The PDK used here is ASAP7 with modified .lib files: the timing, capacitance and power values were changed, while the .lef, .gds and wire RC files are unchanged. All results below are for the modified .lib, and differ from what the original PDK gives.

--- config.mk ---
export PLATFORM = asap7
export DESIGN_NAME = resistor_capacitor_low_pass_filter
export DESIGN_NICKNAME = d
export VERILOG_FILES = /design/src/rtl/resistor_capacitor_low_pass_filter.sv
export SDC_FILE = /design/constraint.sdc
export NUM_CORES = 1
export LEC_CHECK = 0
export ABC_AREA = 1
export BUFFER_PORTS_ARGS = -buffer_cell BUFx4_ASAP7_75t_R
export CAP_MARGIN = 30
export CORE_ASPECT_RATIO = 0.75
export CORE_UTILIZATION = 55
export CORNER = WC
export DETAILED_ROUTE_END_ITERATION = 7
export HOLD_SLACK_MARGIN = 8.0
export PLACE_DENSITY = 0.77
export SLEW_MARGIN = 25
export SYNTH_ARGS = -nofsm -noshare
export SYNTH_HDL_FRONTEND = slang
export SYNTH_SLANG_ARGS = --single-unit
export TNS_END_PERCENT = 1
export WC_NLDM_LIB_FILES = /design/modified/asap7sc7p5t_AO_RVT_SS_nldm_211120.lib /design/modified/asap7sc7p5t_INVBUF_RVT_SS_nldm_220122.lib /design/modified/asap7sc7p5t_OA_RVT_SS_nldm_211120.lib /design/modified/asap7sc7p5t_SIMPLE_RVT_SS_nldm_211120.lib /design/modified/asap7sc7p5t_SEQ_RVT_SS_nldm_220123.lib
--- constraint.sdc ---
# times in ps, capacitances in fF
create_clock -name clk -period 1130 [get_ports clk]
set_input_delay 56.5 -clock clk [delete_from_list [all_inputs] [get_ports clk]]
set_output_delay 56.5 -clock clk [all_outputs]
set_load 3 [all_outputs]
--- src/rtl/resistor_capacitor_low_pass_filter.sv ---
// rtl/resistor_capacitor_low_pass_filter.sv - first-order RC low-pass filter, serial multiplier
//
// Purpose: y[n] = y[n-1] + ((alpha * (x[n] - y[n-1])) >>> 16), with alpha an
// unsigned Q0.16 coefficient derived from R, C and the sample rate at
// elaboration, or taken from ALPHA_OVERRIDE when nonzero. One sample costs
// 18 clocks: LOAD, 16 shift-add steps in MUL, then ACC.
//
// Ports:
//   clk          - system clock, rising edge
//   reset_n      - asynchronous active-low reset
//   audio_clk_en - one-clk sample strobe; only honoured in IDLE
//   in           - signed 16-bit input sample
//   out          - signed 16-bit filtered sample, held between updates
//   out_valid    - one-cycle pulse after each out update
//   overrun      - sticky, set when a strobe arrives while busy
//
// Configuration macro:
//   RC_LPF_ROUNDING_EN - when defined, round half up before the >>> 16;
//                        otherwise truncate toward negative infinity.

module resistor_capacitor_low_pass_filter #(
  parameter int CLOCK_RATE     = 50000000,
  parameter int SAMPLE_RATE    = 48000,
  parameter int R              = 47000,
  parameter int C_35_SHIFTED   = 113387,
  parameter int ALPHA_OVERRIDE = 0
) (
  input  logic        clk,
  input  logic        reset_n,
  input  logic        audio_clk_en,
  input  logic [15:0] in,
  output logic [15:0] out,
  output logic        out_valid,
  output logic        overrun
);

  // Time step and RC constant share a 2^32 scale so their ratio is unitless.
  localparam logic [63:0] DELTA_T_32 = (64'd1 << 32) / 64'(SAMPLE_RATE);
  localparam logic [63:0] RC_32      = (64'(R) * 64'(C_35_SHIFTED)) >> 3;
  localparam logic [63:0] ALPHA_CALC = (DELTA_T_32 << 16) / (RC_32 + DELTA_T_32);
  localparam logic [15:0] ALPHA      = (ALPHA_OVERRIDE != 0) ? 16'(ALPHA_OVERRIDE) :
                                       (ALPHA_CALC > 64'd65535) ? 16'hFFFF :
                                       ALPHA_CALC[15:0];

  // An 18-cycle computation must fit between strobes with margin.
  if (CLOCK_RATE / SAMPLE_RATE < 20) begin : g_rate_check
    $fatal(1, "CLOCK_RATE / SAMPLE_RATE must be at least 20");
  end

  typedef enum logic [1:0] {IDLE, LOAD, MUL, ACC} state_t;

  state_t             state, state_next;
  logic        [15:0] x_reg;
  logic        [16:0] diff;
  logic        [33:0] acc;
  logic        [3:0]  cnt;
  logic        [33:0] diff_ext;
  logic signed [34:0] acc_adj;
  logic signed [34:0] acc_shr;
  logic signed [34:0] sum_full;
  logic        [15:0] sat_out;

  assign diff_ext = {{17{diff[16]}}, diff};

  always_ff @(posedge clk or negedge reset_n) begin
    if (!reset_n) begin
      state <= IDLE;
    end else begin
      state <= state_next;
    end
  end

  always_comb begin
    state_next = state;
    case (state)
      IDLE:    if (audio_clk_en) state_next = LOAD;
      LOAD:    state_next = MUL;
      MUL:     if (cnt == 4'd15) state_next = ACC;
      ACC:     state_next = IDLE;
      default: state_next = IDLE;
    endcase
  end

  // Final sum is formed wide so saturation sees the true value.
  always_comb begin
    acc_adj = {acc[33], acc};
`ifdef RC_LPF_ROUNDING_EN
    acc_adj = acc_adj + 35'sd32768;
`endif
    acc_shr  = acc_adj >>> 16;
    sum_full = acc_shr + {{19{out[15]}}, out};
    if (sum_full > 35'sd32767) begin
      sat_out = 16'h7FFF;
    end else if (sum_full < -35'sd32768) begin
      sat_out = 16'h8000;
    end else begin
      sat_out = sum_full[15:0];
    end
  end

  always_ff @(posedge clk or negedge reset_n) begin
    if (!reset_n) begin
      x_reg     <= '0;
      diff      <= '0;
      acc       <= '0;
      cnt       <= '0;
      out       <= '0;
      out_valid <= 1'b0;
      overrun   <= 1'b0;
    end else begin
      out_valid <= 1'b0;
      // Strobes outside IDLE are dropped; the sample in flight is unaffected.
      if (audio_clk_en && state != IDLE) overrun <= 1'b1;
      case (state)
        IDLE: begin
          if (audio_clk_en) x_reg <= in;
        end
        LOAD: begin
          diff <= {x_reg[15], x_reg} - {out[15], out};
          acc  <= '0;
          cnt  <= '0;
        end
        MUL: begin
          // alpha is unsigned, so each set bit adds the sign-extended diff
          // weighted by its bit position.
          if (ALPHA[cnt]) acc <= acc + (diff_ext << cnt);
          cnt <= cnt + 4'd1;
        end
        ACC: begin
          out       <= sat_out;
          out_valid <= 1'b1;
        end
        default: ;
      endcase
    end
  end

endmodule

--- asap7_excerpts/config.mk ---
# Excerpt of asap7/config.mk
# The design's config.mk overrides what is set with ?=.
export DONT_USE_CELLS          = *x1p*_ASAP7* *xp*_ASAP7*
export DONT_USE_CELLS          += SDF* ICG*
export PLACE_DENSITY ?= 0.60
export MIN_ROUTING_LAYER       ?= M2
export MIN_CLK_ROUTING_LAYER   ?= M4
export MAX_ROUTING_LAYER       ?= M7
--- asap7_excerpts/tech.lef ---
# Excerpt of asap7/lef/asap7_tech_1x_201209.lef
LAYER M1
  TYPE ROUTING ;
  DIRECTION VERTICAL ;
  PITCH 0.036 ;
  WIDTH 0.018 ;
END M1
LAYER M2
  TYPE ROUTING ;
  DIRECTION HORIZONTAL ;
  WIDTH 0.018 ;
  PITCH 0.045 0.036 ;
END M2
LAYER M3
  TYPE ROUTING ;
  DIRECTION VERTICAL ;
  PITCH 0.036 ;
  WIDTH 0.018 ;
END M3
LAYER M4
  TYPE ROUTING ;
  DIRECTION HORIZONTAL ;
  PITCH 0.048 ;
  WIDTH 0.024 ;
END M4
LAYER M5
  TYPE ROUTING ;
  DIRECTION VERTICAL ;
  PITCH 0.048 ;
  WIDTH 0.024 ;
END M5
LAYER M6
  TYPE ROUTING ;
  DIRECTION HORIZONTAL ;
  PITCH 0.064 ;
  WIDTH 0.032 ;
END M6
LAYER M7
  TYPE ROUTING ;
  DIRECTION VERTICAL ;
  PITCH 0.064 ;
  WIDTH 0.032 ;
  TYPE ROUTING ;
  DIRECTION VERTICAL ;
END M7
# Excerpt of asap7/lef/asap7sc7p5t_28_R_1x_220121a.lef
SITE asap7sc7p5t
  CLASS CORE ;
  SIZE 0.054 BY 0.270 ;
END asap7sc7p5t
--- asap7_excerpts/setRC.tcl ---
# Excerpt of asap7/setRC.tcl
# Resistance in kohm and capacitance in fF, per um of wire. Final timing uses extracted values instead.
set_layer_rc -layer M2 -resistance 4.62311E-02 -capacitance 1.84542E-01
set_layer_rc -layer M3 -resistance 3.63251E-02 -capacitance 1.53955E-01
set_layer_rc -layer M4 -resistance 2.03083E-02 -capacitance 1.89434E-01
set_layer_rc -layer M5 -resistance 1.93005E-02 -capacitance 1.71593E-01
set_layer_rc -layer M6 -resistance 1.18619E-02 -capacitance 1.76146E-01
set_layer_rc -layer M7 -resistance 1.25311E-02 -capacitance 1.47030E-01
set_wire_rc -signal -resistance 3.23151E-02 -capacitance 1.73323E-01
set_wire_rc -clock -resistance 5.13971E-02 -capacitance 1.44549E-01
--- asap7_excerpts/modified/cells.lib ---
/* modified .lib: these are not the original PDK's values */
/* Excerpt of the modified library that the flow read. It holds, for a selection of cell families,
   the type with the most total area after synthesis (run 1). Some cells of the worst setup path
   after synthesis (run 1) are included. Some of that path's arcs have their delay table, with only
   the index points near the path's slews and loads. Further tables are examples, with their first
   few index points only. All files have the units and conditions of the first. Everything else is
   left out. */
/* /design/modified/asap7sc7p5t_AO_RVT_SS_nldm_211120.lib (modified) */
library (asap7sc7p5t_AO_RVT_SS_nldm_211120) {
  delay_model : table_lookup;
  capacitive_load_unit (1,ff);
  leakage_power_unit : "1pW";
  time_unit : "1ps";
  voltage_unit : "1V";
  nom_voltage : 0.63;
  lu_table_template (delay_template_7x7_x1) {
    variable_1 : input_net_transition;
    variable_2 : total_output_net_capacitance;
  }
  power_lut_template (power_template_7x7_x1) {
    variable_1 : input_transition_time;
    variable_2 : total_output_net_capacitance;
  }
  cell (AO21x1_ASAP7_75t_R) {
    area : 0.08748;
    pin (Y) {
      direction : output;
      function : "(A1 * A2) + (B)";
      timing () {
        related_pin : "A1";
        timing_sense : positive_unate;
        timing_type : combinational;
        cell_rise (delay_template_7x7_x1) {
          index_1 ("20, 40");
          index_2 ("1.44, 2.88");
          values ( \
            "36.7428, 47.3235", \
            "41.6035, 52.2341" \
          );
        }
      }
    }
    pin (A1) {
      direction : input;
      capacitance : 0.612262;
      rise_capacitance : 0.612262;
      fall_capacitance : 0.603401;
    }
    pin (A2) {
      direction : input;
      capacitance : 0.62862;
      rise_capacitance : 0.628337;
      fall_capacitance : 0.62862;
    }
    pin (B) {
      direction : input;
      capacitance : 0.629678;
      rise_capacitance : 0.625156;
      fall_capacitance : 0.629678;
    }
  }
  cell (AOI21x1_ASAP7_75t_R) {
    area : 0.11664;
    leakage_power () {
      value : 1049.09;
    }
    pin (Y) {
      direction : output;
      function : "(!A1 * !B) + (!A2 * !B)";
      internal_power () {
        related_pin : "B";
        when : "(!A1 * !A2)";
        rise_power (power_template_7x7_x1) {
          index_1 ("5, 10");
          index_2 ("0.36, 0.72");
          values ( \
            "0.206672, 0.209202", \
            "0.20311, 0.204452" \
          );
        }
      }
    }
    pin (A1) {
      direction : input;
      capacitance : 1.22505;
      rise_capacitance : 1.21476;
      fall_capacitance : 1.22505;
    }
    pin (A2) {
      direction : input;
      capacitance : 1.05357;
      rise_capacitance : 1.05357;
      fall_capacitance : 1.05089;
    }
    pin (B) {
      direction : input;
      capacitance : 1.26896;
      rise_capacitance : 1.26896;
      fall_capacitance : 1.26645;
    }
  }
}
/* /design/modified/asap7sc7p5t_INVBUF_RVT_SS_nldm_220122.lib (modified) */
library (asap7sc7p5t_INVBUF_RVT_SS_nldm_211120) {
  lu_table_template (delay_template_7x7_x1) {
    variable_1 : input_net_transition;
    variable_2 : total_output_net_capacitance;
  }
  cell (BUFx12f_ASAP7_75t_R) {
    area : 0.26244;
    leakage_power () {
      value : 12446.9;
    }
    pin (Y) {
      direction : output;
      function : "A";
    }
    pin (A) {
      direction : input;
      capacitance : 2.91556;
      rise_capacitance : 2.91556;
      fall_capacitance : 2.91426;
    }
  }
  cell (BUFx3_ASAP7_75t_R) {
    area : 0.08748;
    pin (Y) {
      direction : output;
      function : "A";
      timing () {
        related_pin : "A";
        timing_sense : positive_unate;
        timing_type : combinational;
        cell_rise (delay_template_7x7_x1) {
          index_1 ("40, 80");
          index_2 ("5.76, 11.52, 23.04");
          values ( \
            "74.4077, 95.6422, 137.381", \
            "91.2643, 112.661, 154.251" \
          );
        }
      }
    }
    pin (A) {
      direction : input;
      capacitance : 0.787527;
      rise_capacitance : 0.787459;
      fall_capacitance : 0.787527;
    }
  }
  cell (INVx1_ASAP7_75t_R) {
    area : 0.04374;
    leakage_power () {
      value : 572.798;
    }
    pin (Y) {
      direction : output;
      function : "!A";
      timing () {
        related_pin : "A";
        timing_sense : negative_unate;
        timing_type : combinational;
        cell_fall (delay_template_7x7_x1) {
          index_1 ("80, 160, 320");
          index_2 ("0.72, 1.44");
          values ( \
            "28.585, 38.0608", \
            "38.6818, 51.7664", \
            "51.7753, 70.2099" \
          );
        }
      }
    }
    pin (A) {
      direction : input;
      capacitance : 0.584554;
      rise_capacitance : 0.584554;
      fall_capacitance : 0.583893;
    }
  }
}
/* /design/modified/asap7sc7p5t_OA_RVT_SS_nldm_211120.lib (modified) */
library (asap7sc7p5t_OA_RVT_SS_nldm_211120) {
  lu_table_template (delay_template_7x7_x1) {
    variable_1 : input_net_transition;
    variable_2 : total_output_net_capacitance;
  }
  cell (OA21x2_ASAP7_75t_R) {
    area : 0.10206;
    leakage_power () {
      value : 2570.55;
    }
    pin (Y) {
      direction : output;
      function : "(A1 * B) + (A2 * B)";
      timing () {
        related_pin : "A2";
        timing_sense : positive_unate;
        timing_type : combinational;
        cell_rise (delay_template_7x7_x1) {
          index_1 ("160, 320");
          index_2 ("1.44, 2.88");
          values ( \
            "125.512, 137.09", \
            "161.24, 174.538" \
          );
        }
      }
    }
    pin (A1) {
      direction : input;
      capacitance : 0.569436;
      rise_capacitance : 0.564247;
      fall_capacitance : 0.569436;
    }
    pin (A2) {
      direction : input;
      capacitance : 0.602646;
      rise_capacitance : 0.602646;
      fall_capacitance : 0.601781;
    }
    pin (B) {
      direction : input;
      capacitance : 0.590085;
      rise_capacitance : 0.590085;
      fall_capacitance : 0.583357;
    }
  }
}
/* /design/modified/asap7sc7p5t_SIMPLE_RVT_SS_nldm_211120.lib (modified) */
library (asap7sc7p5t_SIMPLE_RVT_SS_nldm_211120) {
  lu_table_template (delay_template_7x7_x1) {
    variable_1 : input_net_transition;
    variable_2 : total_output_net_capacitance;
  }
  power_lut_template (power_template_7x7_x1) {
    variable_1 : input_transition_time;
    variable_2 : total_output_net_capacitance;
  }
  cell (AND2x2_ASAP7_75t_R) {
    area : 0.08748;
    leakage_power () {
      value : 1287.32;
    }
    pin (Y) {
      direction : output;
      function : "(A * B)";
    }
    pin (A) {
      direction : input;
      capacitance : 0.519095;
      rise_capacitance : 0.519095;
      fall_capacitance : 0.507099;
    }
    pin (B) {
      direction : input;
      capacitance : 0.56885;
      rise_capacitance : 0.56827;
      fall_capacitance : 0.56885;
    }
  }
  cell (AND3x1_ASAP7_75t_R) {
    area : 0.08748;
    pin (Y) {
      direction : output;
      function : "(A * B * C)";
      timing () {
        related_pin : "A";
        timing_sense : positive_unate;
        timing_type : combinational;
        cell_rise (delay_template_7x7_x1) {
          index_1 ("20, 40, 80");
          index_2 ("0.72, 1.44, 2.88");
          values ( \
            "41.8425, 48.5928, 60.3637", \
            "48.5819, 55.3109, 67.0725", \
            "58.9422, 65.8553, 77.954" \
          );
        }
      }
    }
    pin (A) {
      direction : input;
      capacitance : 0.636455;
      rise_capacitance : 0.634573;
      fall_capacitance : 0.636455;
    }
    pin (B) {
      direction : input;
      capacitance : 0.592914;
      rise_capacitance : 0.592914;
      fall_capacitance : 0.582301;
    }
    pin (C) {
      direction : input;
      capacitance : 0.591998;
      rise_capacitance : 0.591998;
      fall_capacitance : 0.579334;
    }
  }
  cell (FAx1_ASAP7_75t_R) {
    area : 0.20412;
    leakage_power () {
      value : 3247.7;
    }
    pin (CON) {
      direction : output;
      function : "(!A * !B) + (!A * !CI) + (!B * !CI)";
    }
    pin (SN) {
      direction : output;
      function : "(A * B * !CI) + (A * !B * CI) + (!A * B * CI) + (!A * !B * !CI)";
      timing () {
        related_pin : "CI";
        timing_sense : non_unate;
        timing_type : combinational;
        cell_rise (delay_template_7x7_x1) {
          index_1 ("40, 80");
          index_2 ("0.72, 1.44, 2.88");
          values ( \
            "86.3253, 114.874, 171.614", \
            "101.247, 131.894, 189.271" \
          );
        }
      }
    }
    pin (A) {
      direction : input;
      capacitance : 1.83275;
      rise_capacitance : 1.83275;
      fall_capacitance : 1.82915;
    }
    pin (B) {
      direction : input;
      capacitance : 2.00535;
      rise_capacitance : 2.00424;
      fall_capacitance : 2.00535;
    }
    pin (CI) {
      direction : input;
      capacitance : 1.52175;
      rise_capacitance : 1.51674;
      fall_capacitance : 1.52175;
    }
  }
  cell (NAND2x1_ASAP7_75t_R) {
    area : 0.08748;
    leakage_power () {
      value : 632.338;
    }
    pin (Y) {
      direction : output;
      function : "(!A) + (!B)";
      timing () {
        related_pin : "B";
        timing_sense : negative_unate;
        timing_type : combinational;
        cell_rise (delay_template_7x7_x1) {
          index_1 ("20, 40");
          index_2 ("1.44, 2.88");
          values ( \
            "25.6677, 36.6469", \
            "33.7959, 45.1059" \
          );
        }
      }
    }
    pin (A) {
      direction : input;
      capacitance : 1.07288;
      rise_capacitance : 1.07288;
      fall_capacitance : 1.03521;
    }
    pin (B) {
      direction : input;
      capacitance : 1.07236;
      rise_capacitance : 1.07225;
      fall_capacitance : 1.07236;
    }
  }
  cell (NOR2x1_ASAP7_75t_R) {
    area : 0.08748;
    leakage_power () {
      value : 1650.09;
    }
    pin (Y) {
      direction : output;
      function : "(!A * !B)";
      timing () {
        related_pin : "A";
        timing_sense : negative_unate;
        timing_type : combinational;
        cell_rise (delay_template_7x7_x1) {
          index_1 ("40, 80");
          index_2 ("1.44, 2.88");
          values ( \
            "35.7229, 48.2198", \
            "43.4922, 58.4449" \
          );
        }
      }
      internal_power () {
        related_pin : "B";
        rise_power (power_template_7x7_x1) {
          index_1 ("5, 10, 20");
          index_2 ("0.72, 1.44");
          values ( \
            "0.17011, 0.172586", \
            "0.165549, 0.168519", \
            "0.16187, 0.164285" \
          );
        }
      }
    }
    pin (A) {
      direction : input;
      capacitance : 0.893195;
      rise_capacitance : 0.867437;
      fall_capacitance : 0.893195;
    }
    pin (B) {
      direction : input;
      capacitance : 0.907871;
      rise_capacitance : 0.907871;
      fall_capacitance : 0.906234;
    }
  }
  cell (OR2x2_ASAP7_75t_R) {
    area : 0.08748;
    leakage_power () {
      value : 1124.92;
    }
    pin (Y) {
      direction : output;
      function : "(A) + (B)";
      timing () {
        related_pin : "B";
        timing_sense : positive_unate;
        timing_type : combinational;
        cell_rise (delay_template_7x7_x1) {
          index_1 ("20, 40");
          index_2 ("1.44, 2.88, 5.76");
          values ( \
            "39.2358, 46.0158, 58.3706", \
            "48.0562, 54.8112, 67.1292" \
          );
        }
      }
    }
    pin (A) {
      direction : input;
      capacitance : 0.539259;
      rise_capacitance : 0.529693;
      fall_capacitance : 0.539259;
    }
    pin (B) {
      direction : input;
      capacitance : 0.554976;
      rise_capacitance : 0.554976;
      fall_capacitance : 0.553829;
    }
  }
  cell (TIEHIx1_ASAP7_75t_R) {
    area : 0.04374;
    leakage_power () {
      value : 1.2978;
    }
    pin (H) {
      direction : output;
      function : "1";
    }
  }
  cell (XOR2x2_ASAP7_75t_R) {
    area : 0.16038;
    leakage_power () {
      value : 3982.75;
    }
    pin (Y) {
      direction : output;
      function : "(A * !B) + (!A * B)";
      timing () {
        related_pin : "A";
        timing_sense : positive_unate;
        timing_type : combinational;
        when : "!B";
        cell_rise (delay_template_7x7_x1) {
          index_1 ("5, 10");
          index_2 ("1.44, 2.88");
          values ( \
            "58.3139, 69.0923", \
            "60.8852, 71.6405" \
          );
        }
      }
    }
    pin (A) {
      direction : input;
      capacitance : 0.915035;
      rise_capacitance : 0.846188;
      fall_capacitance : 0.915035;
    }
    pin (B) {
      direction : input;
      capacitance : 0.973248;
      rise_capacitance : 0.973248;
      fall_capacitance : 0.964604;
    }
  }
}
/* /design/modified/asap7sc7p5t_SEQ_RVT_SS_nldm_220123.lib (modified) */
library (asap7sc7p5t_SEQ_RVT_SS_nldm_220123) {
  lu_table_template (delay_template_7x7) {
    variable_1 : input_net_transition;
    variable_2 : total_output_net_capacitance;
  }
  power_lut_template (passive_power_template_7x1) {
    variable_1 : input_transition_time;
  }
  cell (DFFASRHQNx1_ASAP7_75t_R) {
    area : 0.37908;
    leakage_power () {
      value : 4765.22;
    }
    pin (QN) {
      direction : output;
      function : "IQN";
      timing () {
        related_pin : "CLK";
        timing_sense : non_unate;
        timing_type : rising_edge;
        cell_fall (delay_template_7x7) {
          index_1 ("5, 10, 20");
          index_2 ("0.72, 1.44, 2.88");
          values ( \
            "112.483, 125.578, 145.452", \
            "115.048, 128.172, 148.05", \
            "120.231, 133.322, 153.206" \
          );
        }
      }
    }
    pin (CLK) {
      direction : input;
      capacitance : 0.503419;
      rise_capacitance : 0.503419;
      fall_capacitance : 0.502739;
      internal_power () {
        when : "(!D * !RESETN * !SETN * !QN)";
        rise_power (passive_power_template_7x1) {
          index_1 ("5, 10");
          values ( \
            "0.352365, 0.349755" \
          );
        }
      }
    }
    pin (D) {
      direction : input;
      capacitance : 0.612261;
      rise_capacitance : 0.612261;
      fall_capacitance : 0.605164;
    }
    pin (RESETN) {
      direction : input;
      capacitance : 0.816669;
      rise_capacitance : 0.816669;
      fall_capacitance : 0.813237;
    }
    pin (SETN) {
      direction : input;
      capacitance : 1.19064;
      rise_capacitance : 1.19064;
      fall_capacitance : 1.19004;
    }
    ff (IQN,IQNN) {
      clear : "!SETN";
      clocked_on : "CLK";
      next_state : "!D";
      preset : "!RESETN";
    }
  }
}
Results with the modified .lib:
* Word-level counts from Yosys, hierarchy flattened *
Memory sizes are Yosys's and may differ from the RTL's.
Cells that the tools add are included.

storage, ports and cells
  bits in registers = 91
  bits in read-only memories = 16
  output and inout port bits = 18
  bits of input ports = 19
  memories kept = 1

operators by class
  reductions and logical operators = 7
  $lt $le $gt $ge = 3
  multiplexer cells = 10
  add/subtract/negate cells = 4
  eq/ne operators = 7
  shifts and indexed selects = 1

memory list
  name             depth  bits a word  rd ports  clocked after memory_dff  write ports  line  RTL
  (no name shown)  16     1            1         0                         0            126   if (ALPHA[cnt]) acc <= acc + (diff_ext << cnt);

operator list
  kind                                                          count
  one-hot mux 34 bit (2 select lines)                           1
  adder 34 bit                                                  1
  2-to-1 mux 34 bit                                             1
  << shifter 34 x 4 -> 34 bit                                   1
  2-to-1 mux 16 bit                                             2
  adder 18 x 16 -> 19 bit                                       1
  > comparator 19 x 16 -> 1 bit, second input constant          1
  less-than comparator 19 x 16 -> 1 bit, second input constant  1
  subtractor 16 x 16 -> 17 bit                                  1
  one-hot mux 2 bit (4 select lines)                            1
  one-hot mux 4 bit (2 select lines)                            1
  inequality test 2 bit, second input constant                  3
  AND reduction 2 bit                                           3
  less-than comparator 4 x 5 -> 1 bit, second input constant    1
  adder 4 x 1 -> 4 bit, second input constant                   1
  == test 2 bit, second input constant                          2
  == test 4 bit, second input constant                          1
  2-to-1 mux 2 bit                                              2
  nonzero test 2 bit                                            2
  == test 2 x 1 -> 1 bit, second input constant                 1
  logical NOT 2 bit                                             1
  2-to-1 mux 1 bit                                              2
  logical AND 1 bit                                             1

* Depth between registers and ports, before layout *
Gate-level depths: netlist (run 1).

  depth after elaboration = 4
  depth in mapped cells = 23
  depth with buffers taken out = 21

* Least setup slack after synthesis (run 1) *
Ideal clock, no wire load.

  path type = flip-flop to flip-flop
  start point = reg out[1]
  end point = reg out[7]
  cell stages (with the launch flop) = 17
  setup time = 57.0 ps
  arrival time = 1,100.8 ps
  period minus slack after synthesis = 1,157.8 ps
  setup slack = -27.8 ps
  data required time = 1,073.0 ps
  path through = DFFASRHQNx1 > INVx1 > OA21x2 > AOI21x1 > OR3x1 > NAND2x1 > AND3x1 > OR2x2 > AO21x1 > AOI211x1 > FAx1 > INVx1 > NOR2x1 > AO21x2 > BUFx3 > NAND2x1 > AOI21x1

between the ends
  word-level cells in the longest chain between the ends = 4
  elaborated cells between the ends (all ways) = 5
  classes of those cells = add/sub (1); order compare (2); mux (2)

ends and longest elaborated chain
  element                                line  RTL
  start: declaration                     32    output logic [15:0] out,
  start signal: assignment               130   out <= sat_out;
  adder 18 x 16 -> 19 bit *              91    sum_full = acc_shr + {{19{out[15]}}, out};
  less-than comparator 19 x 16 -> 1 bit  94    end else if (sum_full < -35'sd32768) begin
  2-to-1 mux 16 bit                      94
  2-to-1 mux 16 bit *                    92    if (sum_full > 35'sd32767) begin

Mark *: on every way between the ends. The rest lies on a longest branch, timed or not.
A chain may end at the register's enable or synchronous reset.

* Final worst setup path (run 1) *
  start point = reg out[2]
  end point = reg diff[14]

between the ends
  word-level cells in the longest chain between the ends = 1

ends and longest elaborated chain
  element                       line  RTL
  subtractor 16 x 16 -> 17 bit  119   diff <= {x_reg[15], x_reg} - {out[15], out};
  end signal: assignment        119
  end: declaration              54    logic [16:0] diff;

No other way between the ends.

* Cells and area after synthesis (run 1), for the excerpt's cell types *
instances and area
  library cell                   count  area (um^2)
  DFFASRHQNx1                    91     34.496
  AOI21x1                        257    29.976
  NOR2x1                         144    12.597
  NAND2x1                        138    12.072
  INVx1                          244    10.673
  AO21x1                         105    9.185
  AND2x2                         95     8.311
  XOR2x2                         32     5.132
  AND3x1                         21     1.837
  OA21x2                         15     1.531
  BUFx12f                        5      1.312
  FAx1                           4      0.816
  BUFx3                          9      0.787
  OR2x2                          6      0.525
  TIEHIx1                        1      0.044
  types not in the excerpt (31)  263    34.190
  all cells                      1,430  163.486

* Cell delays on the worst setup path before layout (run 1) *
Ideal clock, no wire load.

start of the path
  path type = flip-flop to flip-flop
  launch clock arrival = 0.0 ps

arc by arc
  library cell  arc        edges         input transition (ps)  load (fF)  arc delay (ps)  arrival at the output (ps)
  DFFASRHQNx1   CLK -> QN  rise -> fall  0.0                    2.11       132.2           132.2
  INVx1         A -> Y     fall -> rise  72.7                   9.07       104.9           237.1
  OA21x2        A2 -> Y    rise -> rise  162.5                  1.05       123.0           360.0
  AOI21x1       A2 -> Y    rise -> fall  42.7                   2.03       28.6            388.6
  OR3x1         A -> Y     fall -> fall  34.2                   1.07       63.3            451.9
  NAND2x1       B -> Y     fall -> rise  28.6                   2.09       34.2            486.1
  AND3x1        A -> Y     rise -> rise  56.7                   1.63       61.3            547.4
  OR2x2         B -> Y     rise -> rise  38.3                   1.46       47.4            594.8
  AO21x1        A1 -> Y    rise -> rise  22.8                   1.75       39.7            634.5
  AOI211x1      A1 -> Y    rise -> fall  34.5                   1.52       38.5            673.0
  FAx1          CI -> SN   fall -> rise  51.6                   1.85       136.2           809.2
  INVx1         A -> Y     rise -> fall  166.6                  0.89       42.4            851.6
  NOR2x1        A -> Y     fall -> rise  49.8                   1.69       39.9            891.4
  AO21x2        A1 -> Y    rise -> rise  48.4                   5.08       58.4            949.8
  BUFx3         A -> Y     rise -> rise  48.3                   10.72      96.2            1,046.0
  NAND2x1       B -> Y     rise -> fall  95.5                   1.05       31.2            1,077.2
  AOI21x1       A2 -> Y    fall -> rise  37.2                   0.61       23.6            1,100.8

at the end point
  arrival time = 1,100.8 ps
  data required time = 1,073.0 ps
  setup slack = -27.8 ps

Results with the modified .lib:
==> parameters.txt, run 1 <==
Parameter                              Value

Cells and area
  Total of fill cells in the finished design    1521
  Growth of design area from synthesis to finish    11.3%
  Register bank with the most flops    acc
  Number of nets in the finished design    1660
  Number of antenna cells inserted    0
  Top flop regs    acc x34, diff x17
  Number of flip-flops in the largest register    34
  Layout cell share with drive strength beyond 1    0.297

Timing
  RSZ-0062 raised after global routing    yes
  Count of final hold-check violations    0
  Fin Setup TNS    0 ps
  Final count of pins violating max slew    0
  Least-Margin Pin Slew    238 ps
  Share of the clock period used by the worst path    0.999
  Worst-case headroom to the max-slew limit    0.257
  Crit path time final    1129 ps
  Max Clock Freq    886 MHz
  Clock skew    15.6 ps
  Total of endpoints with negative setup slack in the final report    0

Floorplanning
  Chip height    16.9 um
  Initial core utilization    0.554
  FP Rows    55
  Total I/O pin count    37
  Full die area    371 um2
  Core area    295 um2
  Die X-Extent    21.9 um

Synthesis
  Netlist area before placement    163 um2
  Share of flip-flops with an asynchronous set or reset    1.00
  Number of cells produced by synthesis    1430
  Yosys warning total    1
  Unique masters post-synth    46
  Adder and majority gate portion of the synthesized area    0.00901
  Synthesized area per cell    0.114 um2
  Leading post-synthesis cells by instance count    AOI21x1_ASAP7_75t_R, INVx1_ASAP7_75t_R, NOR2x1_ASAP7_75t_R
  Area share of the largest cell type after synthesis    0.211
  Post-synthesis compound-gate area fraction    0.289
  Synth area leaders    DFFASRHQNx1_ASAP7_75t_R, AOI21x1_ASAP7_75t_R, NOR2x1_ASAP7_75t_R, NAND2x1_ASAP7_75t_R, INVx1_ASAP7_75t_R
  XOR/XNOR Fraction of Synth Area    0.0491
  Leading cell type by number of instances after synthesis    AOI21x1_ASAP7_75t_R
  Dominant cell type by area after synthesis    DFFASRHQNx1_ASAP7_75t_R
  Post-synthesis share of cell area spent on and, or, nand and nor gates    0.329
  Register area share after synthesis    0.211
  Flip-flop and latch count after synthesis    91
  Commonest register cell after synthesis    DFFASRHQNx1_ASAP7_75t_R
  Combinational family with the most area after synthesis    simple AND/OR/NAND/NOR gates

Setup path
  Critical Path Max Stage Delay    198 ps
  Category of the worst setup path launch point    flop
  Library cell contributing the largest single delay on the critical path    DFFASRHQNx1_ASAP7_75t_R
  CP max FO    4
  Worst path cell trace    XOR2x2 > NOR2x1 > AO21x1 > NAND2x1 > AO21x1 > INVx1 > AOI21x1 > INVx1 > AOI21x1 > OR2x2 > AOI21x1 > AOI21x1 > INVx2 > FAx1 > BUFx2 > NAND2x1 > OA21x2
  Crit path top cell by count    AOI21x1_ASAP7_75t_R
  Worst Path Arrival    1282 ps
  Buf/Inv on CP    4
  Worst path top cell family by delay    compound AO/OA/AOI/OAI gates
  Worst EP required    1283 ps
  Setup CP Type    reg -> reg
  Kind of capture point of the worst setup path    flop

Pwr
  Pwr/cell area    7330 mW/mm2
  Sequential group share of total power    0.172
  Power Total    1.33 mW
  Power spent charging and discharging nets    0.679 mW
  Relative contribution of the clock network to total power    0.053
  Worst vdd ir    0.00253 V
  Cell internal pwr    0.652 mW
  Sw frac    0.509
  Pleak    1660 nW
  Part of the power in combinational logic    0.774

CTS
  Number of buffers inserted during clock tree synthesis    9
  Number of H-tree levels    3
  TritonCTS sink count    91
  CTS tree    done
  Number of buffers between clock root and the deepest sink    2
  Clock Root Buffer    BUFx4_ASAP7_75t_R
  Clock insertion delay at the later pin of the skew report    198 ps
  CTS clock-pin slew for the worst setup and hold paths    86 ps

GRT
  Pin count of the biggest net entering global routing    51
  Overall routing resource usage    0.116
  Sum of overflow across all layers after global routing    0
  Number of global-route vias before repair    11100
  Wire length of the first global-routing pass    5.50 mm

Placement
  Detailed placement HPWL    2.79 mm
  Buffers on Ports    36
  Routability-driven placement congestion ratio    0.608

Routing
  Average vias per placed instance    7.00
  Routed via count    12300
  Antenna Violating Nets Remaining    0
  Drc violations    0
  Routed wire length    3.52 mm
  Wire per inst    2.01 um
  Number of detailed-routing iterations run before antenna repair    4
  DRC violation total after the first TritonRoute iteration    216

Run
  MaxCap Viol Count    0

Status
  Outcome    complete, no violations

Worst hold path
  Type of the tightest min-delay check    in -> reg
## worst reg2reg max path, stage delays in order (launching register included)
cell	delay, ps
DFFASRHQNx1_ASAP7_75t_R	198
XOR2x2_ASAP7_75t_R	136
NOR2x1_ASAP7_75t_R	33
AO21x1_ASAP7_75t_R	50
NAND2x1_ASAP7_75t_R	31
AO21x1_ASAP7_75t_R	44
INVx1_ASAP7_75t_R	25
AOI21x1_ASAP7_75t_R	29
INVx1_ASAP7_75t_R	25
AOI21x1_ASAP7_75t_R	29
OR2x2_ASAP7_75t_R	51
AOI21x1_ASAP7_75t_R	24
AOI21x1_ASAP7_75t_R	29
INVx2_ASAP7_75t_R	21
FAx1_ASAP7_75t_R	142
BUFx2_ASAP7_75t_R	109
NAND2x1_ASAP7_75t_R	31
OA21x2_ASAP7_75t_R	79
## stage by stage
step,cells,instance area (um2),util,hold WS [ps],worst slack (ps)
finish,1752,182,0.617,26.7,1.12
global route,1752,182,0.617,14.9,-11.6
CTS,1738,180,0.611,17.2,-3.83
detailed placement,1663,173,0.587,105,11.8
global placement,1663,173,0.587,104,37.4
floorplan,1520,167,-,17.0,4.09
## worst paths after layout
kind / from / end / slack, ps / cells after the start
worst max-delay path: out[2] / diff[14] / 1 / 17
worst min-delay path: audio_clk_en / state[0] / 27 / 4
worst max register to register: out[2] / diff[14] / 1 / 17
worst min register to register: acc[1] / acc[1] / 145 / 3
max in group asynchronous: reset_n / out[11] / 806 / 7
min in group asynchronous: reset_n / out[1] / 39 / 5
## area by class of cell
cell class / count / area, um2 / share of cell area
multi-input cells: 1002 / 111 / 0.608
flip-flops and latches: 91 / 34.5 / 0.190
inverters: 296 / 14.0 / 0.0769
repair buffers: 146 / 13.1 / 0.0719
tie cells: 91 / 3.98 / 0.0219
well taps: 110 / 3.21 / 0.0176
clock buffers: 12 / 1.74 / 0.00954
clock inverters: 4 / 0.860 / 0.00473
## layer usage
metal,vias to the layer above,wire length (um),global-route usage
M7,-,0,0
M5,2,43,0.0153
M6,0,2,0
M3,710,1680,0.231
M4,47,431,0.0206
M1,4797,-,-
M2,6714,1360,0.294
## cells by family (layout without fill, tap and decap cells)
group	Yosys count	in the layout
AO/OA/AOI/OAI	416	417
XOR/XNOR	50	50
adder cells (fa/ha/maj)	9	9
buffers and inverters	337	458
flip-flops	91	91
other	1	91
AND/OR/NAND/NOR	526	526
## layout by cell type (no fill, tap or decap), types with 32 or more instances in the layout
cell type                netlist  layout
AND2x2_ASAP7_75t_R            95      95
AO21x1_ASAP7_75t_R           105     105
AOI21x1_ASAP7_75t_R          257     257
BUFx2_ASAP7_75t_R             17      88
BUFx4_ASAP7_75t_R              2      44
DFFASRHQNx1_ASAP7_75t_R       91      91
INVx1_ASAP7_75t_R            244     239
INVx2_ASAP7_75t_R             49      52
NAND2x1_ASAP7_75t_R          138     138
NAND2x2_ASAP7_75t_R           39      39
NOR2x1_ASAP7_75t_R           144     143
NOR2x2_ASAP7_75t_R            32      33
TIEHIx1_ASAP7_75t_R            1      91
XOR2x2_ASAP7_75t_R            32      32
## power groups by stage
stage	registers (mW)	clock network (mW)	logic [mW]
after CTS	0.230	0.0720	1.01
after floorplan	0.227	0	0.901
final	0.229	0.0713	1.03
after global placement	0.234	0	0.987
after global routing	0.232	0.0742	1.07
after detailed placement	0.234	0	0.997
## what timing repair did
item                                   in CTS  in global routing
gates cloned                                0                  2
endpoints found under the hold margin      68                 13
setup endpoints to repair                  13                 18
hold buffers                               54                  1
setup buffers                               5                  7
pin swaps                                   1                 14
Note: power is estimated with default switching activity, not from simulation.
==> run 2: changes to the inputs <==
- CORE_UTILIZATION: 55 -> 58
- PLACE_DENSITY: 0.77 -> 0.8
Results with the modified .lib:
==> parameters.txt, run 2 (synthesis gave the netlist of run 1 again) <==
Parameter                              Value

CTS
  CTS tree    done
  Clock insertion delay at the later pin of the skew report    199 ps
  Number of buffers inserted during clock tree synthesis    9
  Number of buffers between clock root and the deepest sink    2
  CTS clock-pin slew for the worst setup and hold paths    88 ps
  Clock Root Buffer    BUFx4_ASAP7_75t_R
  Number of H-tree levels    3
  TritonCTS sink count    91

Cells and area
  Growth of design area from synthesis to finish    10.9%
  Register bank with the most flops    acc
  Layout cell share with drive strength beyond 1    0.292
  Top flop regs    acc x34, diff x17
  Post-layout utilization of the core    0.656
  Number of flip-flops in the largest register    34
  Number of nets in the finished design    1651
  Reg area    34.5 um2
  Total of fill cells in the finished design    1368
  Most frequent standard cell in the layout excluding fill and tap cells    AOI21x1_ASAP7_75t_R
  Area of combinational cells with multiple inputs    111 um2
  Commonest non-fill, non-tap cells in the layout    AOI21x1_ASAP7_75t_R, INVx1_ASAP7_75t_R, NOR2x1_ASAP7_75t_R
  Number of antenna cells inserted    0

Floorplanning
  Chip height    16.5 um
  Core area    277 um2
  FP Rows    53
  Full die area    354 um2
  Total I/O pin count    37
  Initial core utilization    0.591
  Die X-Extent    21.4 um

Timing
  Total of endpoints with negative setup slack in the final report    0
  Clock skew    16.4 ps
  Crit path time final    1113 ps
  Count of final hold-check violations    0
  Worst-case headroom to the max-slew limit    0.289
  Final count of pins violating max slew    0
  Least-Margin Pin Slew    227 ps
  Max Clock Freq    899 MHz
  RSZ-0062 raised after global routing    yes
  Share of the clock period used by the worst path    0.985

Setup path
  Reg2Reg Setup Slack    17 ps
  Kind of capture point of the worst setup path    flop
  Category of the worst setup path launch point    flop
  Worst EP required    1286 ps
  Setup CP Type    reg -> reg
  Capturing point of the worst reg2reg path    out[9]
  Startpoint of the worst-slack reg-to-reg timing path    acc[21]
  CP max FO    7
  Critical path launch point    acc[21]
  Number of cell instances on the worst register-to-register path    17
  Worst Path Arrival    1269 ps

Pwr
  Power Total    1.34 mW
  Pleak    1640 nW
  Worst vdd ir    0.00258 V
  Pwr/cell area    7360 mW/mm2

Worst hold path
  Instance count along the most critical hold path    4
  Endpoint of the worst hold path    state[0]
  Type of the tightest min-delay check    in -> reg
  Startpoint of the worst hold path    audio_clk_en

GRT
  Overall routing resource usage    0.119
  Wire length of the first global-routing pass    5.47 mm
  Pin count of the biggest net entering global routing    55
  Sum of overflow across all layers after global routing    0
  Number of global-route vias before repair    11100

Routing
  Drc violations    0
  Average vias per placed instance    7.07
  DRC violation total after the first TritonRoute iteration    196
  Routed wire length    3.48 mm
  Antenna Violating Nets Remaining    0
  Wire per inst    2.00 um
  Routed via count    12300
  Number of detailed-routing iterations run before antenna repair    4

Placement
  Detailed placement HPWL    2.78 mm
  Buffers on Ports    36
  Routability-driven placement congestion ratio    0.627

Status
  Outcome    complete, no violations

Run
  MaxCap Viol Count    0
## run 2: cell types whose count changed in the layout (fill, tap and decap cells not counted), moves of 2 or more
cell,delta
INVx1_ASAP7_75t_R,+2
BUFx3_ASAP7_75t_R,+2
BUFx2_ASAP7_75t_R,-7
INVx2_ASAP7_75t_R,-2
BUFx8_ASAP7_75t_R,-4
## run 2: repair_timing
action,CTS,global route
setup buffers,0,10
hold buffers,54,1
setup endpoints to repair,0,22
hold endpoints to repair,72,24
## run 2: stage by stage
| stage | hold WS, ps | worst slack (ps) | setup TNS [ps] | instances | cell area [um2] |
|---|---|---|---|---|---|
| final | 25.8 | 17.4 | 0 | 1739 | 181 |
| after global placement | 101 | 32.3 | 0 | 1653 | 173 |
| after floorplan | 17.0 | 4.09 | 0 | 1520 | 167 |
| after global routing | 15.8 | -10.6 | -111 | 1739 | 181 |
| after detailed placement | 101 | 24.2 | 0 | 1656 | 173 |
| after CTS | 16.8 | 0.838 | 0 | 1726 | 180 |
## run 2: final cells by class
class,count,share of cell area
Multi-Input combinational cell,1002,0.610
Sequential cell,91,0.190
Inverter,296,0.0770
Timing Repair Buffer,137,0.0672
Tie cell,91,0.0219
Tap cell,106,0.0170
Clock buffer,12,0.0110
Clock inverter,4,0.00579
## run 2: worst max-delay path by stage
stage                     endpoint  cells past startpoint  slack (ps)
final                       out[9]                     17          17
after global routing       out[11]                     17         -11
after CTS                   out[2]                     14         0.8
after detailed placement    out[2]                     14          24
after global placement      out[0]                     17          32
after floorplan             out[7]                     18           4
## run 2: power by group
group | switching [mW] | internal, mW
Clock | 0.0342 | 0.0443
Sequential | 0.0462 | 0.184
Combinational | 0.599 | 0.427
## run 2: per-layer routing
metal | vias up | track usage | routed length (um)
M1 | 4779 | - | -
M2 | 6731 | 0.306 | 1340
M3 | 735 | 0.232 | 1640
M4 | 46 | 0.0258 | 448
M5 | 0 | 0.0158 | 46
M6 | 0 | 0 | 0
M7 | - | 0 | 0
## run 2: critical path: stages, from the launching register on
cell	delay, ps
DFFASRHQNx1_ASAP7_75t_R	192
NAND2x1_ASAP7_75t_R	55
INVx1_ASAP7_75t_R	25
OR2x2_ASAP7_75t_R	57
NOR2x2_ASAP7_75t_R	29
INVx2_ASAP7_75t_R	16
OR3x1_ASAP7_75t_R	62
NAND2x1_ASAP7_75t_R	41
AND3x1_ASAP7_75t_R	61
OR2x2_ASAP7_75t_R	49
AO21x1_ASAP7_75t_R	45
AOI211x1_ASAP7_75t_R	50
FAx1_ASAP7_75t_R	146
INVx1_ASAP7_75t_R	44
NOR2x1_ASAP7_75t_R	53
AO21x2_ASAP7_75t_R	84
NAND2x1_ASAP7_75t_R	32
AOI21x1_ASAP7_75t_R	25
